`config.mk`:
```
export PLATFORM = ihp-sg13g2
export DESIGN_NAME = risc_v_mike_imem_loader
export DESIGN_NICKNAME = d
export VERILOG_FILES = /design/src/rtl/risc_v_mike_imem_loader.sv
export SDC_FILE = /design/constraint.sdc
export NUM_CORES = 1
export LEC_CHECK = 0
export BUFFER_PORTS_ARGS = -buffer_cell sg13g2_buf_2
export CELL_PAD_IN_SITES_DETAIL_PLACEMENT = 2
export CELL_PAD_IN_SITES_GLOBAL_PLACEMENT = 2
export CORE_UTILIZATION = 39
export CTS_CLUSTER_DIAMETER = 60
export DETAILED_ROUTE_END_ITERATION = 8
export GPL_ROUTABILITY_DRIVEN = 0
export HOLD_SLACK_MARGIN = 0.05
export PLACE_DENSITY = 0.8
export SLEW_MARGIN = 20
export SYNTH_ARGS = -nofsm -noshare
export SYNTH_HDL_FRONTEND = slang
export SYNTH_SLANG_ARGS = --single-unit
```
`constraint.sdc`:
```
create_clock -name i_clk -period 1.59 [get_ports i_clk]
set_input_delay 0.318 -clock i_clk [delete_from_list [all_inputs] [get_ports i_clk]]
set_output_delay 0.318 -clock i_clk [all_outputs]
set_load 0.01 [all_outputs]
```
`src/rtl/risc_v_mike_imem_loader.sv`:
```
// ----------------------------------------------------------------------------
// risc_v_mike_imem_loader
//
// Purpose:
//   Writer side of the instruction memory. A host link (UART or debug bridge)
//   streams bytes in. The first four bytes form a little-endian word count N.
//   The next N groups of four bytes are little-endian instructions. They are
//   written to the instruction memory at byte addresses 0, 4, 8, and so on.
//   The core is held in reset until the whole image has been accepted.
//
// Optional feature (macro RISC_V_MIKE_IMEM_LOADER_CHKSUM_EN):
//   When the macro is defined, a 4-byte little-endian checksum follows the
//   payload. It must equal the mod-2^32 sum of all payload words. A match
//   ends in DONE and a mismatch ends in ERR. When the macro is undefined,
//   there is no checksum phase.
//
// Ports:
//   i_clk            core clock
//   i_rst_n          asynchronous, active-low reset
//   i_load_start     single-cycle pulse that starts a new load session
//   i_rx_valid       byte on i_rx_data is valid
//   i_rx_data        stream byte
//   o_rx_ready       loader accepts a byte this cycle
//   o_imem_wr_en     single-cycle memory write strobe
//   o_imem_wr_addr   word-aligned byte address of the write
//   o_imem_wr_data   instruction word being written
//   o_core_hold      keeps the core/PC in reset (low only in DONE)
//   o_load_done      image loaded successfully (level)
//   o_load_err       session aborted (level)
//   o_words_loaded   number of words written in this session
// ----------------------------------------------------------------------------
module risc_v_mike_imem_loader #(
    parameter  int DATA_MEM_DEPTH = 1024,
    parameter  int ADDR_W         = 32,
    localparam int WCNT_W         = $clog2(DATA_MEM_DEPTH + 1)
) (
    input  logic              i_clk,
    input  logic              i_rst_n,
    input  logic              i_load_start,
    input  logic              i_rx_valid,
    input  logic [7:0]        i_rx_data,
    output logic              o_rx_ready,
    output logic              o_imem_wr_en,
    output logic [ADDR_W-1:0] o_imem_wr_addr,
    output logic [31:0]       o_imem_wr_data,
    output logic              o_core_hold,
    output logic              o_load_done,
    output logic              o_load_err,
    output logic [WCNT_W-1:0] o_words_loaded
);

    typedef enum logic [2:0] {
        S_IDLE = 3'd0,
        S_HDR  = 3'd1,
        S_LOAD = 3'd2,
`ifdef RISC_V_MIKE_IMEM_LOADER_CHKSUM_EN
        S_CHK  = 3'd3,
`endif
        S_DONE = 3'd4,
        S_ERR  = 3'd5
    } t_state;

    // The state that follows the last payload word (or an empty header).
`ifdef RISC_V_MIKE_IMEM_LOADER_CHKSUM_EN
    localparam t_state S_AFTER_PAYLOAD = S_CHK;
`else
    localparam t_state S_AFTER_PAYLOAD = S_DONE;
`endif

    localparam logic [31:0] DEPTH_32 = 32'(DATA_MEM_DEPTH);

    t_state              r_state;
    t_state              r_state_next;
    logic [1:0]          r_byte_cnt;
    logic [23:0]         r_shift;       // first three bytes of the current group
    logic [WCNT_W-1:0]   r_count;       // N from the header
    logic [WCNT_W-1:0]   r_words;
    logic                r_wr_en;
    logic [ADDR_W-1:0]   r_wr_addr;
    logic [31:0]         r_wr_data;
`ifdef RISC_V_MIKE_IMEM_LOADER_CHKSUM_EN
    logic [31:0]         r_sum;
`endif

    logic                w_rx_ready;
    logic                w_accept;
    logic                w_group_end;
    logic                w_restart;
    logic                w_last_word;
    logic [31:0]         w_word;
    logic [WCNT_W-1:0]   w_words_inc;

    // Bytes shift in from the top. After four bytes, the first byte sits in
    // [7:0] and the byte accepted this cycle lands in [31:24].
    assign w_word      = {i_rx_data, r_shift};
    assign w_accept    = i_rx_valid && w_rx_ready;
    assign w_group_end = w_accept && (r_byte_cnt == 2'd3);
    assign w_restart   = i_load_start &&
                         ((r_state == S_IDLE) || (r_state == S_DONE) || (r_state == S_ERR));
    assign w_words_inc = r_words + WCNT_W'(1);
    assign w_last_word = (w_words_inc == r_count);

    // ---------------------------------------------------------------- FSM
    always_ff @(posedge i_clk or negedge i_rst_n) begin
        if (!i_rst_n) begin
            r_state <= S_IDLE;
        end else begin
            r_state <= r_state_next;
        end
    end

    always_comb begin
        r_state_next = r_state;
        w_rx_ready   = 1'b0;
        case (r_state)
            S_IDLE: begin
                if (i_load_start) r_state_next = S_HDR;
            end
            S_HDR: begin
                w_rx_ready = 1'b1;
                if (w_group_end) begin
                    if (w_word == 32'd0)          r_state_next = S_AFTER_PAYLOAD;
                    else if (w_word > DEPTH_32)   r_state_next = S_ERR;
                    else                          r_state_next = S_LOAD;
                end
            end
            S_LOAD: begin
                w_rx_ready = 1'b1;
                if (w_group_end && w_last_word) r_state_next = S_AFTER_PAYLOAD;
            end
`ifdef RISC_V_MIKE_IMEM_LOADER_CHKSUM_EN
            S_CHK: begin
                w_rx_ready = 1'b1;
                if (w_group_end) r_state_next = (w_word == r_sum) ? S_DONE : S_ERR;
            end
`endif
            S_DONE, S_ERR: begin
                if (i_load_start) r_state_next = S_HDR;
            end
            default: r_state_next = S_IDLE;
        endcase
    end

    // ---------------------------------------------------------- datapath
    always_ff @(posedge i_clk or negedge i_rst_n) begin
        if (!i_rst_n) begin
            r_byte_cnt <= 2'd0;
            r_shift    <= 24'd0;
            r_count    <= '0;
            r_words    <= '0;
            r_wr_en    <= 1'b0;
            r_wr_addr  <= '0;
            r_wr_data  <= 32'd0;
`ifdef RISC_V_MIKE_IMEM_LOADER_CHKSUM_EN
            r_sum      <= 32'd0;
`endif
        end else begin
            r_wr_en <= 1'b0;
            if (w_restart) begin
                r_byte_cnt <= 2'd0;
                r_words    <= '0;
`ifdef RISC_V_MIKE_IMEM_LOADER_CHKSUM_EN
                r_sum      <= 32'd0;
`endif
            end else if (w_accept) begin
                r_byte_cnt <= r_byte_cnt + 2'd1;
                r_shift    <= w_word[31:8];
                if (r_byte_cnt == 2'd3) begin
                    if (r_state == S_HDR) begin
                        // Only used when N is legal, so truncation is harmless.
                        r_count <= w_word[WCNT_W-1:0];
                    end else if (r_state == S_LOAD) begin
                        // The write uses the pre-increment count as its word index.
                        r_wr_en   <= 1'b1;
                        r_wr_addr <= ADDR_W'(r_words) << 2;
                        r_wr_data <= w_word;
                        r_words   <= w_words_inc;
`ifdef RISC_V_MIKE_IMEM_LOADER_CHKSUM_EN
                        r_sum     <= r_sum + w_word;
`endif
                    end
                end
            end
        end
    end

    assign o_rx_ready     = w_rx_ready;
    assign o_imem_wr_en   = r_wr_en;
    assign o_imem_wr_addr = r_wr_addr;
    assign o_imem_wr_data = r_wr_data;
    assign o_core_hold    = (r_state != S_DONE);
    assign o_load_done    = (r_state == S_DONE);
    assign o_load_err     = (r_state == S_ERR);
    assign o_words_loaded = r_words;

endmodule

```
# Word-level counts from Yosys, hierarchy flattened
# Index checks and enable logic that the tools add are counted.
[op_classes]
reduce_logical = 18
muxes = 19
eq_ne = 11
n_addsub = 2
magnitude_cmp = 1
bitwise_logic = 2
[ops]
columns = ["cell", "count"]
rows = [
  ["$mux 11", 5],
  ["$gt 32x11->1 const B", 1],
  ["$logic_not 32->1", 1],
  ["$mux 3", 5],
  ["$add 11x1->11 const B", 1],
  ["$eq 11x11->1", 1],
  ["$pmux 3 s3", 1],
  ["$reduce_and 4->1", 2],
  ["$eq 3x3->1 const B", 2],
  ["$mux 1", 6],
  ["$ne 2x2->1 const B", 3],
  ["$reduce_bool 2->1", 3],
  ["$reduce_and 5->1", 1],
  ["$logic_and 1x1->1", 4],
  ["$mux 2", 2],
  ["$eq 3x1->1 const B", 1],
  ["$eq 3x2->1 const B", 1],
  ["$logic_not 3->1", 1],
  ["$ne 3x3->1 const B", 1],
  ["$reduce_and 3->1", 1],
  ["$reduce_or 3->1", 1],
  ["$add 2x1->2 const B", 1],
  ["$eq 2x2->1 const B", 1],
  ["$logic_or 1x1->1", 2],
  ["other kinds (4)", 5],
]
[totals]
inputBits = 12
output_inout_bits = 80
word_cells = 61
ff_bits = 95

# Longest topological paths before layout
# Gate-level depths: netlist of the first run.
[depth]
word_depth = 8
ltp_mapped = 9
mapped_depth_nobuf = 7

# Worst setup path before layout of the first run
# Ideal clock, no wire load.
[synth_path]
path_type = "register to register"
from = "reg r_words[1] (netlist: o_words_loaded[1])"
to = "reg r_state[1]"
setup_time_ns = 0.121
arrival_ns = 1.150
stages_incl_launch_ff = 10
required_time_ns = 1.469
synth_period_minus_slack_ns = 1.272
path_slack_ns = 0.318
n_path_buf = 3
path_cell_list = "dfrbpq_1 -> buf_8 -> and4_1 -> buf_8 -> and2_2 -> buf_8 -> and4_1 -> or3_1 -> a21oi_1 -> or3_1"
[synth_via]
elab_chain_len = 5
[synth_lines]
columns = ["item", "line_no", "source"]
rows = [
  ["start, declared", "77", "logic [WCNT_W-1:0] r_words;"],
  ["start signal, assigned", "177", "r_words <= w_words_inc;"],
  ["$add 11x1->11", "100", "assign w_words_inc = r_words + WCNT_W'(1);"],
  ["$eq 11x11->1", "101", "assign w_last_word = (w_words_inc == r_count);"],
  ["$logic_and 1x1->1", "129", "if (w_group_end && w_last_word) r_state_next = S_AFTER_PAYLOAD;"],
  ["$ne 2x2->1 (no line)", "n/a", ""],
  ["$reduce_and 3->1 (no line)", "n/a", ""],
  ["end signal, assigned", "108", "r_state <= r_state_next;"],
  ["end, declared", "72", "t_state r_state;"],
]
# No other way between the ends.
# A chain may end at the register's enable or synchronous reset.

# Worst setup path in the final report of the first run
[layout_path]
from = "reg r_words[1] (netlist: o_words_loaded[1])"
to = "reg r_state[2]"
# The elaborated chain is that of the path after synthesis.

==> results of run 1 <==
## layout make-up
type	instances	area, um^2
Fill cell	1201	10400
Sequential cell	95	4650
Multi-Input combinational cell	227	2850
Timing Repair Buffer	119	1050
Clock buffer	17	749
Tie cell	21	152
Inverter	11	61.7
Clock inverter	1	5.44
## critical path: cells and delay by family, from the launching register on
kind	cells	cell delay [ns]
flip-flops	1	0.21
AO/OA/AOI/OAI	2	0.27
AND/OR/NAND/NOR	4	0.79
## layer usage
| metal | up-vias | global-route usage, % |
|---|---|---|
| Metal1 | 1577 | - |
| Metal2 | 1433 | 18.3 |
| Metal3 | 17 | 11.0 |
| Metal4 | 0 | 0 |
| Metal5 | - | 0 |
## flip-flops by register name, indices dropped and copies added, names as in the netlist
register	flops
r_byte_cnt	2
o_imem_wr_data	32
r_count	11
o_imem_wr_addr	11
o_imem_wr_en	1
o_words_loaded	11
r_state	3
r_shift	24
## how the worst max path moves through the flow
| stage | from | endpoint | slack (ns) | cells after the start |
|---|---|---|---|---|
| global placement | i_rx_data[6] | r_state[1]$_DFFE_PN0P_ | 0.19 | 7 |
| CTS | o_words_loaded[1]$_DFFE_PN0P_ | r_state[2]$_DFFE_PN0P_ | 0.19 | 6 |
| global route | o_words_loaded[1]$_DFFE_PN0P_ | r_state[2]$_DFFE_PN0P_ | 0.11 | 7 |
| detailed placement | i_rx_data[6] | r_state[1]$_DFFE_PN0P_ | 0.13 | 7 |
| floorplan | o_words_loaded[1]$_DFFE_PN0P_ | r_state[1]$_DFFE_PN0P_ | 0.32 | 9 |
| finish | o_words_loaded[1]$_DFFE_PN0P_ | r_state[2]$_DFFE_PN0P_ | 0.18 | 6 |
## layout by cell type (no fill, tap or decap)
master     n
and2_2     1
nand3b_1   4
a21oi_1    9
nor2_1    17
nand2_1   16
buf_1     41
and4_1     5
mux2_1    74
a221oi_1   1
or3_1      2
nand3_1   12
and2_1     4
buf_2     74
nor2_2     1
or2_1      1
xor2_1     4
inv_2      1
a21o_1     2
nor2b_1    7
nand4_1    5
buf_16    16
nor4_1     7
nor3_1     5
a22oi_1    3
or4_1      1
inv_1     11
tielo     21
o21ai_1   26
nor3_2     1
dfrbpq_1  95
buf_8      3
xnor2_1    9
nand2b_1  10
buf_4      2
## per-stage QoR
stage | power [mW] | setup slack, ns | util (%) | hold slack (ns) | cells
floorplan | 4.69 | 0.318 | - | 0.282 | 393
detailed placement | 5.02 | 0.130 | 44.1 | 0.284 | 473
global placement | 4.97 | 0.194 | 44.1 | 0.275 | 473
CTS | 7.27 | 0.194 | 47.9 | 0.221 | 491
finish | 7.22 | 0.181 | 47.9 | 0.232 | 491
global route | 7.50 | 0.114 | 47.9 | 0.190 | 491
## power by group through the flow
stage          sequential, mW  clock [mW]  combinational, mW
5_1_grt                  4.20        2.35              0.950
6_report                 4.15        2.22              0.858
2_1_floorplan            4.04           0              0.649
4_1_cts                  4.15        2.25              0.862
3_5_place_dp             4.18           0              0.846
3_3_place_gp             4.16           0              0.809
## cells by family after synthesis
logic type	after synthesis	synth area share (%)
xor+xnor	13	2.38
simple gates	99	11.6
flops	95	58.6
compound gates	41	4.91
other cells	1	0.0914
mux	74	16.9
buf+inv	50	5.48
==> impl_metrics.json, run 1 <==
{
  "status": "complete, but fails checks",
  "violations": "fanout limit",
  "path_class": "flop to flop",
  "hold_violations": 0,
  "grt_pass1_wl_um": 25300,
  "start_util_pct": 40.0,
  "hold_end": "r_shift[22]$_DFFE_PN0P_",
  "synthTopCellsByCount": "95 x dfrbpq_1, 74 x mux2_1, 26 x o21ai_1",
  "cts.repair.resized": 0,
  "rr_startpoint": "o_words_loaded[1]$_DFFE_PN0P_",
  "power_density_nw_per_um2": 759,
  "numCtsBuffers": 17,
  "htreeDepth": 4,
  "arrival_ns": 1.57,
  "period_share_pct": 88.6,
  "finalSetupViolCount": 0,
  "path_max_fanout": 6,
  "cts_sinks": 95,
  "hp-start": "i_rx_data[6]",
  "finalWirelength_um": 16100,
  "synth-seq-cells": 95,
  "netlist_instances": 373,
  "tns_ns": 0,
  "grt_usage_pct": 7.13,
  "r2r_cells": 6,
  "path_clk_slew_ns": 0.03,
  "relSlewSlack_pct": 84.7,
  "max_slew.worst_pin.slew_ns": 0.382,
  "grt_max_degree": 17,
  "seq_power_share_pct": 57.4,
  "port_buffers": 70,
  "avgRoutedWirePerCell_um": 32.8,
  "die_x_um": 178,
  "comb_power_share_pct": 11.9,
  "drt_drc_violations_left": 0,
  "crit_chain": "and4_1, and2_2, nand4_1, a22oi_1, nand4_1, a22oi_1",
  "power_switching_share_pct": 19.7,
  "timing.fmax_mhz": 710,
  "worstPathRequired_ns": 1.75,
  "dr.pass1.iters": 4,
  "grt_pass1_vias": 3476,
  "routed_via_density": 6.16,
  "ant_nets": 0,
  "tritoncts": "built",
  "avgSynthCellArea_um2": 21.3,
  "wl_metal2_um": 9080,
  "fin_worst_skew_ns": 0.00678,
  "synth_area_leaders": "dfrbpq_1 59%, mux2_1 17%, o21ai_1 3.0%, buf_1 2.2%, xnor2_1 1.6%",
  "synth_top_flop_cell": "dfrbpq_1",
  "cts_root_buffer": "buf_8",
  "fp.dieH_um": 178,
  "place_area_um2": 8760,
  "clk_latency_ns": 0.29,
  "synth.cell_area_um2": 7940,
  "synth_area_leader_cell": "dfrbpq_1",
  "cts.repair_timing.setup_buffer_count": 0,
  "ys_types": 33,
  "metal3_length_um": 6990,
  "vdd_drop_max_mv": 16.2,
  "synth-seq-area-share_pct": 58.6,
  "final_area_um2": 9510,
  "min_period_ns": 1.41,
  "p_sw_mw": 1.42,
  "finalMaxSlewViolations": 0,
  "coreArea_um2": 19900,
  "nets": 504,
  "crit_path_start_kind": "flop",
  "slowest_delay_ns": 0.25,
  "taps": 0,
  "via_count": 3027,
  "p_int_mw": 5.80,
  "cts_buffer_depth": 2,
  "dp.final_hpwl_um": 12400,
  "drt_iter0_drc": 100,
  "synth_warnings": 1,
  "antenna_found_initial": 0,
  "min_path_type": "input pin to flop",
  "rsz0062_at_grt": "no",
  "slowest_stage": "and4_1",
  "wl_metal4_um": 52,
  "p_leak_nw": 701,
  "drive_above_1_share_pct": 20.2,
  "reg2reg_slack_ns": 0.18,
  "highest_layer": "Metal4",
  "clock_power_share_pct": 30.7,
  "io_pins": 92,
  "drv_fanout": 1,
  "diodes": 0,
  "critPathCaptureType": "flop",
  "worstHoldPathCells": 2,
  "die-area_um2": 31600,
  "yosysMostFrequentCell": "dfrbpq_1",
  "rows": 37,
  "syn_to_final_growth_pct": 19.8,
  "grt_overflow": 0,
  "ctsHoldBuffers": 0,
  "drv_cap": 0,
  "synth_top_area_share_pct": 58.6,
  "rr_endpoint": "r_state[2]$_DFFE_PN0P_"
}
Note: power is estimated with default switching activity, not from simulation.
==> run 2, diff against run 1 <==
ABC_AREA = 1   (was not set)
CORE_UTILIZATION = 36   (was 39)
==> run 2 against run 1 <==
The run ends with fanout limit, setup timing unresolved. Global-route usage down 0.22 points. Maximum frequency down 12%. Highest routed layer is now Metal5. Sequential share of layout area about the same. Synthesized area down 3.1%. Largest cell class unchanged.
==> impl_metrics.json, run 2 <==
{
  "clk_latency_ns": 0.30,
  "yosysMostFrequentCell": "nand2_1",
  "cts_root_buffer": "buf_8",
  "power_density_nw_per_um2": 860,
  "wl_metal4_um": 88,
  "rows": 38,
  "crit_path_start_kind": "flop",
  "largest_reg_flops": 32,
  "grt_overflow": 0,
  "drive_above_1_share_pct": 22.1,
  "grt_max_degree": 17,
  "numCtsBuffers": 17,
  "place_worst_setup_slack_ns": -0.0598,
  "netlist_instances": 468,
  "vdd_drop_max_mv": 29.8,
  "rr_endpoint": "r_state[2]$_DFFE_PN0P_",
  "port_buffers": 70,
  "hold_end": "r_shift[21]$_DFFE_PN0P_",
  "synthTopCellsByCount": "115 x nand2_1, 95 x dfrbpq_1, 73 x o21ai_1",
  "arrival_ns": 1.78,
  "reg2reg_slack_ns": -0.007,
  "r2r_cells": 13,
  "dp.final_hpwl_um": 13200,
  "period_share_pct": 100,
  "synth.area.mux_share_pct": 2.36,
  "path_max_fanout": 3,
  "ctsHoldBuffers": 0,
  "grt_pass1_wl_um": 26000,
  "via_count": 3426,
  "fin_worst_skew_ns": 0.00850,
  "min_period_ns": 1.60,
  "fillCellCount": 1371,
  "synth_area_leader_cell": "dfrbpq_1",
  "fin_ws_ns": -0.00679,
  "synth_top_flop_cell": "dfrbpq_1",
  "synth_area_leaders": "dfrbpq_1 60%, nand2_1 11%, o21ai_1 8.6%, inv_1 3.9%, buf_1 3.2%",
  "die_x_um": 181,
  "critPathCaptureType": "flop",
  "die-area_um2": 32800,
  "worstPathRequired_ns": 1.77,
  "drt_drc_violations_left": 0,
  "nets": 615,
  "routed_via_density": 5.69,
  "antenna_found_initial": 0,
  "synth_comb_area_leader": "simple AND/OR/NAND/NOR gates",
  "taps": 0,
  "status": "complete, but fails checks",
  "finalSetupViolCount": 2,
  "rr_startpoint": "o_words_loaded[0]$_DFFE_PN0P_",
  "path_clk_slew_ns": 0.03,
  "tritoncts": "built",
  "syn_to_final_growth_pct": 23.7,
  "slowest_stage": "dfrbpq_2",
  "crit_chain": "nand3_1, nor2_2, nand2_1, nand2_1, nand2_1, xnor2_1, nor2_2, nand3_1, nor3_2, nand3_1, buf_1, nand3_1, nand2_1",
  "drt_iter0_drc": 119,
  "hp-start": "i_rx_data[5]",
  "dr.pass1.iters": 4,
  "cts_buffer_depth": 2,
  "yosys.area_share.simple_pct": 18.4,
  "synth_xor_xnor_area_share_pct": 1.13,
  "metal3_length_um": 6960,
  "synth.cell_area_um2": 7700,
  "regArea_um2": 4660,
  "synth-seq-cells": 95,
  "ys_types": 19,
  "finalMaxSlewViolations": 0,
  "synth_top_area_share_pct": 60.5,
  "final_common_cell": "nand2_1",
  "fp.dieH_um": 181,
  "whs_ns": 0.204,
  "avgRoutedWirePerCell_um": 27.8,
  "relSlewSlack_pct": 88.2,
  "path_class": "flop to flop",
  "drv_fanout": 1,
  "rsz0062_at_grt": "yes",
  "multi_input_area_um2": 2490,
  "synth_compound_area_share_pct": 9.90,
  "max_slew.worst_pin.slew_ns": 0.297,
  "htreeDepth": 4,
  "violations": "fanout limit, setup timing",
  "ant_nets": 0,
  "diodes": 0,
  "coreArea_um2": 21000,
  "synth-seq-area-share_pct": 60.5,
  "timing.fmax_mhz": 626,
  "hold_violations": 0,
  "slowest_delay_ns": 0.19,
  "cts_sinks": 95,
  "worstHoldPathCells": 3,
  "start_util_pct": 36.7,
  "synth_warnings": 1,
  "p_leak_nw": 757,
  "layout_common_cells": "105 x nand2_1, 94 x dfrbpq_1, 90 x buf_2, 73 x o21ai_1, 54 x inv_1",
  "finalWirelength_um": 16800,
  "grt_usage_pct": 6.91,
  "drv_cap": 0,
  "io_pins": 92,
  "avgSynthCellArea_um2": 16.4,
  "grt_pass1_vias": 3665,
  "min_path_type": "input pin to flop",
  "wl_metal2_um": 9700
}
-- run 2: cell count changes after synthesis, sizes merged, moves of 5 or more --
cell | before | now
and4 | 5 | 0
inv | 11 | 55
mux2 | 74 | 10
nand2 | 16 | 118
nand2b | 10 | 0
nand3 | 12 | 17
nor2b | 7 | 0
o21ai | 26 | 73
-- run 2: stage by stage --
step | std cells | utilization [%] | power (mW) | instance area [um^2] | TNS [ns]
2_1_floorplan | 488 | - | 5.28 | 7840 | 0
3_3_place_gp | 578 | 41.1 | 5.89 | 8620 | 0
3_5_place_dp | 578 | 41.1 | 5.98 | 8620 | -0.361
4_1_cts | 597 | 44.8 | 8.23 | 9390 | -0.0148
5_1_grt | 602 | 45.4 | 8.57 | 9520 | -1.04
6_report | 602 | 45.4 | 8.19 | 9520 | -0.00969
-- run 2: what timing repair did --
| item | 4_1_cts | 5_1_grt |
|---|---|---|
| setup buffers | 1 | 5 |
| gates resized for setup | 2 | 35 |
| pin swaps | 2 | 10 |
| endpoints found under the setup margin | 42 | 65 |
-- run 2: worst max path at each step --
stage,startpoint,cells after the start,end
5_1_grt,o_words_loaded[0]$_DFFE_PN0P_,13,r_state[2]$_DFFE_PN0P_
4_1_cts,o_words_loaded[0]$_DFFE_PN0P_,13,r_state[1]$_DFFE_PN0P_
3_5_place_dp,r_state[1]$_DFFE_PN0P_,13,r_state[1]$_DFFE_PN0P_
2_1_floorplan,o_words_loaded[0]$_DFFE_PN0P_,11,r_state[1]$_DFFE_PN0P_
3_3_place_gp,r_state[1]$_DFFE_PN0P_,13,r_state[1]$_DFFE_PN0P_
6_report,o_words_loaded[0]$_DFFE_PN0P_,13,r_state[2]$_DFFE_PN0P_
-- run 2: final cells by class --
class / instances / share of cell area [%]
inverters: 55 / 3.18
repair buffers: 135 / 12.3
clock inverters: 1 / 0.0572
tie cells: 21 / 1.60
multi-input cells: 278 / 26.1
clock buffers: 17 / 7.87
flip-flops and latches: 95 / 48.9
-- run 2: cell families after synthesis --
logic type / count (synthesis)
AO/OA/AOI/OAI: 84
XOR/XNOR: 6
buffers and inverters: 94
flip-flops: 95
multiplexers: 10
other: 1
AND/OR/NAND/NOR: 178
-- run 2: layer usage --
| metal | vias to the layer above | track usage [%] | part of all wire (%) |
|---|---|---|---|
| Metal1 | 1815 | - | - |
| Metal2 | 1591 | 18.0 | 58 |
| Metal3 | 18 | 10.5 | 42 |
| Metal4 | 2 | 0 | 0.53 |
| Metal5 | - | 0 | 0.089 |
-- run 2: power by group --
group	switching, mW	internal, mW	total, mW
clock	0.715	1.51	2.22
combinational	0.843	0.564	1.41
sequential	0.306	4.26	4.56
-- run 2: critical path, delay by kind of cell (launching register included) --
kind | cells | cell delay (ns)
and+or+nand+nor | 11 | 1.07
xor gates and xnor gates | 1 | 0.12
buffers and inverters | 1 | 0.10
DFF | 1 | 0.19
==> run 3, diff against run 2 <==
CELL_PAD_IN_SITES_DETAIL_PLACEMENT = not set   (was 2)
CELL_PAD_IN_SITES_GLOBAL_PLACEMENT = not set   (was 2)
CORE_UTILIZATION = 50   (was 36)
PLACE_DENSITY = 0.73   (was 0.8)
SKIP_CTS_REPAIR_TIMING = 1   (was not set)
==> run 3 against run 2 <==
Utilization is 16 points higher. Sequential power hardly changed. Clock power is 41% lower. Global-route usage is 0.53 points higher. Clock-buffer cell count stayed put. Combinational power hardly changed. Worst hold slack worse by 0.054 ns. The flow still finishes with violations (fanout limit, setup timing). Sequential share of layout area is 1.6 points higher. Register-to-register slack worse by 0.02 ns.
==> impl_metrics.json, run 3 (same netlist as run 2, synthesis figures left out) <==
{
  "dr.pass1.iters": 4,
  "path_delay_family": "simple AND/OR/NAND/NOR gates",
  "hold_violations": 0,
  "rows": 32,
  "drv_fanout": 1,
  "avgRoutedWirePerCell_um": 23.0,
  "violations": "fanout limit, setup timing",
  "tritoncts": "built",
  "dp.final_hpwl_um": 10900,
  "tns_ns": -0.0272,
  "fin_worst_skew_ns": 0.00693,
  "worstPathRequired_ns": 1.81,
  "power_density_nw_per_um2": 786,
  "rsz0062_at_grt": "yes",
  "path_clk_slew_ns": 0.04,
  "period_share_pct": 102,
  "path_class": "flop to flop",
  "syn_to_final_growth_pct": 19.7,
  "cts_sinks": 95,
  "power_switching_share_pct": 22.8,
  "diodes": 0,
  "finalWirelength_um": 14100,
  "layout_common_cells": "102 x nand2_1, 95 x dfrbpq_1, 82 x buf_2, 73 x o21ai_1, 59 x buf_1",
  "drv_cap": 0,
  "grt_max_degree": 17,
  "seq_power_share_pct": 62.7,
  "dp.cells": 577,
  "htreeDepth": 4,
  "largest_reg_flops": 32,
  "p_int_mw": 5.59,
  "min_path_type": "input pin to flop",
  "die_x_um": 159,
  "die-area_um2": 25300,
  "cts_root_buffer": "buf_4",
  "grt_usage_pct": 7.44,
  "grt_pass1_wl_um": 21800,
  "whs_ns": 0.150,
  "arrival_ns": 1.83,
  "coreArea_um2": 14900,
  "finalMaxSlewViolations": 0,
  "slowest_delay_ns": 0.25,
  "crit_chain": "nand3_1, nand2_2, and2_1, nand3_1, nand2_2, nand2_2, nor3_1, nand2_1, nor2_1, nand3_1, buf_1, nand3_1, nand2_1",
  "critPathCaptureType": "flop",
  "p_sw_mw": 1.65,
  "drt_drc_violations_left": 0,
  "path_max_fanout": 7,
  "io_pins": 92,
  "via_count": 3381,
  "stdcell_count": 610,
  "crit_path_start_kind": "flop",
  "grt_pass1_vias": 3415,
  "final_common_cell": "nand2_1",
  "status": "complete, but fails checks",
  "routed_via_density": 5.54,
  "antenna_found_initial": 0,
  "final_area_um2": 9210,
  "fp.dieH_um": 159,
  "p_leak_nw": 408,
  "fin_ws_ns": -0.0247,
  "ant_nets": 0,
  "slowest_stage": "dfrbpq_1",
  "min_period_ns": 1.61,
  "port_buffers": 70,
  "cpMostUsedCell": "nand3_1",
  "nets": 623,
  "place_area_um2": 8620,
  "fillCellCount": 771,
  "vdd_drop_max_mv": 15.9,
  "clk_latency_ns": 0.34,
  "clock_power_share_pct": 18.3,
  "crit_buf_inv": 1,
  "start_util_pct": 51.6,
  "taps": 0,
  "drt_iter0_drc": 175,
  "max_slew.worst_pin.slew_ns": 0.329,
  "cts_buffer_depth": 2,
  "finalSetupViolCount": 2,
  "drive_above_1_share_pct": 20.8,
  "grt_overflow": 0,
  "numCtsBuffers": 17,
  "place_worst_setup_slack_ns": -0.0229,
  "comb_power_share_pct": 19.0,
  "relSlewSlack_pct": 86.9,
  "timing.fmax_mhz": 619
}
==> run 3: worst reg2reg max path, stage by stage (launching register included) <==
cell	delay [ns]
dfrbpq_1	0.25
nand3_1	0.21
nand2_2	0.08
and2_1	0.11
nand3_1	0.16
nand2_2	0.07
nand2_2	0.06
nor3_1	0.09
nand2_1	0.06
nor2_1	0.06
nand3_1	0.16
buf_1	0.11
nand3_1	0.04
nand2_1	0.05
==> run 3: final timing paths <==
path / end / from / depth (start not counted) / slack, ns
worst min-delay path: r_shift[19]$_DFFE_PN0P_ / i_rx_data[3] / 3 / 0.15
min in group asynchronous: r_shift[20]$_DFFE_PN0P_ / i_rst_n / 1 / 0.18
max in group asynchronous: o_imem_wr_data[13]$_DFFE_PN0P_ / i_rst_n / 3 / 0.90
worst max-delay path: r_state[2]$_DFFE_PN0P_ / r_state[1]$_DFFE_PN0P_ / 13 / -0.02
worst max register to register: r_state[2]$_DFFE_PN0P_ / r_state[1]$_DFFE_PN0P_ / 13 / -0.02
worst min register to register: r_shift[6]$_DFFE_PN0P_ / r_shift[14]$_DFFE_PN0P_ / 2 / 0.29
==> run 3: power groups by stage <==
stage	logic (mW)	registers, mW	clock network [mW]
finish	1.38	4.54	1.32
global route	1.56	4.61	1.44
CTS	1.31	4.55	1.36
detailed placement	1.31	4.58	0
global placement	1.27	4.57	0
floorplan	0.727	4.55	0
==> run 3: metal layers <==
metal / up-vias / track usage (%) / share of wire [%] / wire length, um
Metal5: - / 0 / 0 / 0
Metal4: 0 / 0.0533 / 2.0 / 284
Metal3: 52 / 12.0 / 44 / 6220
Metal2: 1498 / 18.5 / 54 / 7560
Metal1: 1831 / - / - / -
==> run 3: through the flow <==
step / utilization (%) / power, mW
after floorplan: - / 5.28
after global placement: 57.8 / 5.84
after detailed placement: 57.8 / 5.89
after CTS: 60.4 / 7.22
after global routing: 61.7 / 7.60
final: 61.7 / 7.24
==> run 3: layout make-up <==
class | instances | area, um^2 | share of cell area (%)
clock inverters | 1 | 5.44 | 0.0591
tie cells | 21 | 152 | 1.65
repair buffers | 143 | 1200 | 13.0
multi-input cells | 278 | 2510 | 27.2
flip-flops and latches | 95 | 4650 | 50.5
clock buffers | 17 | 392 | 4.25
inverters | 55 | 303 | 3.29
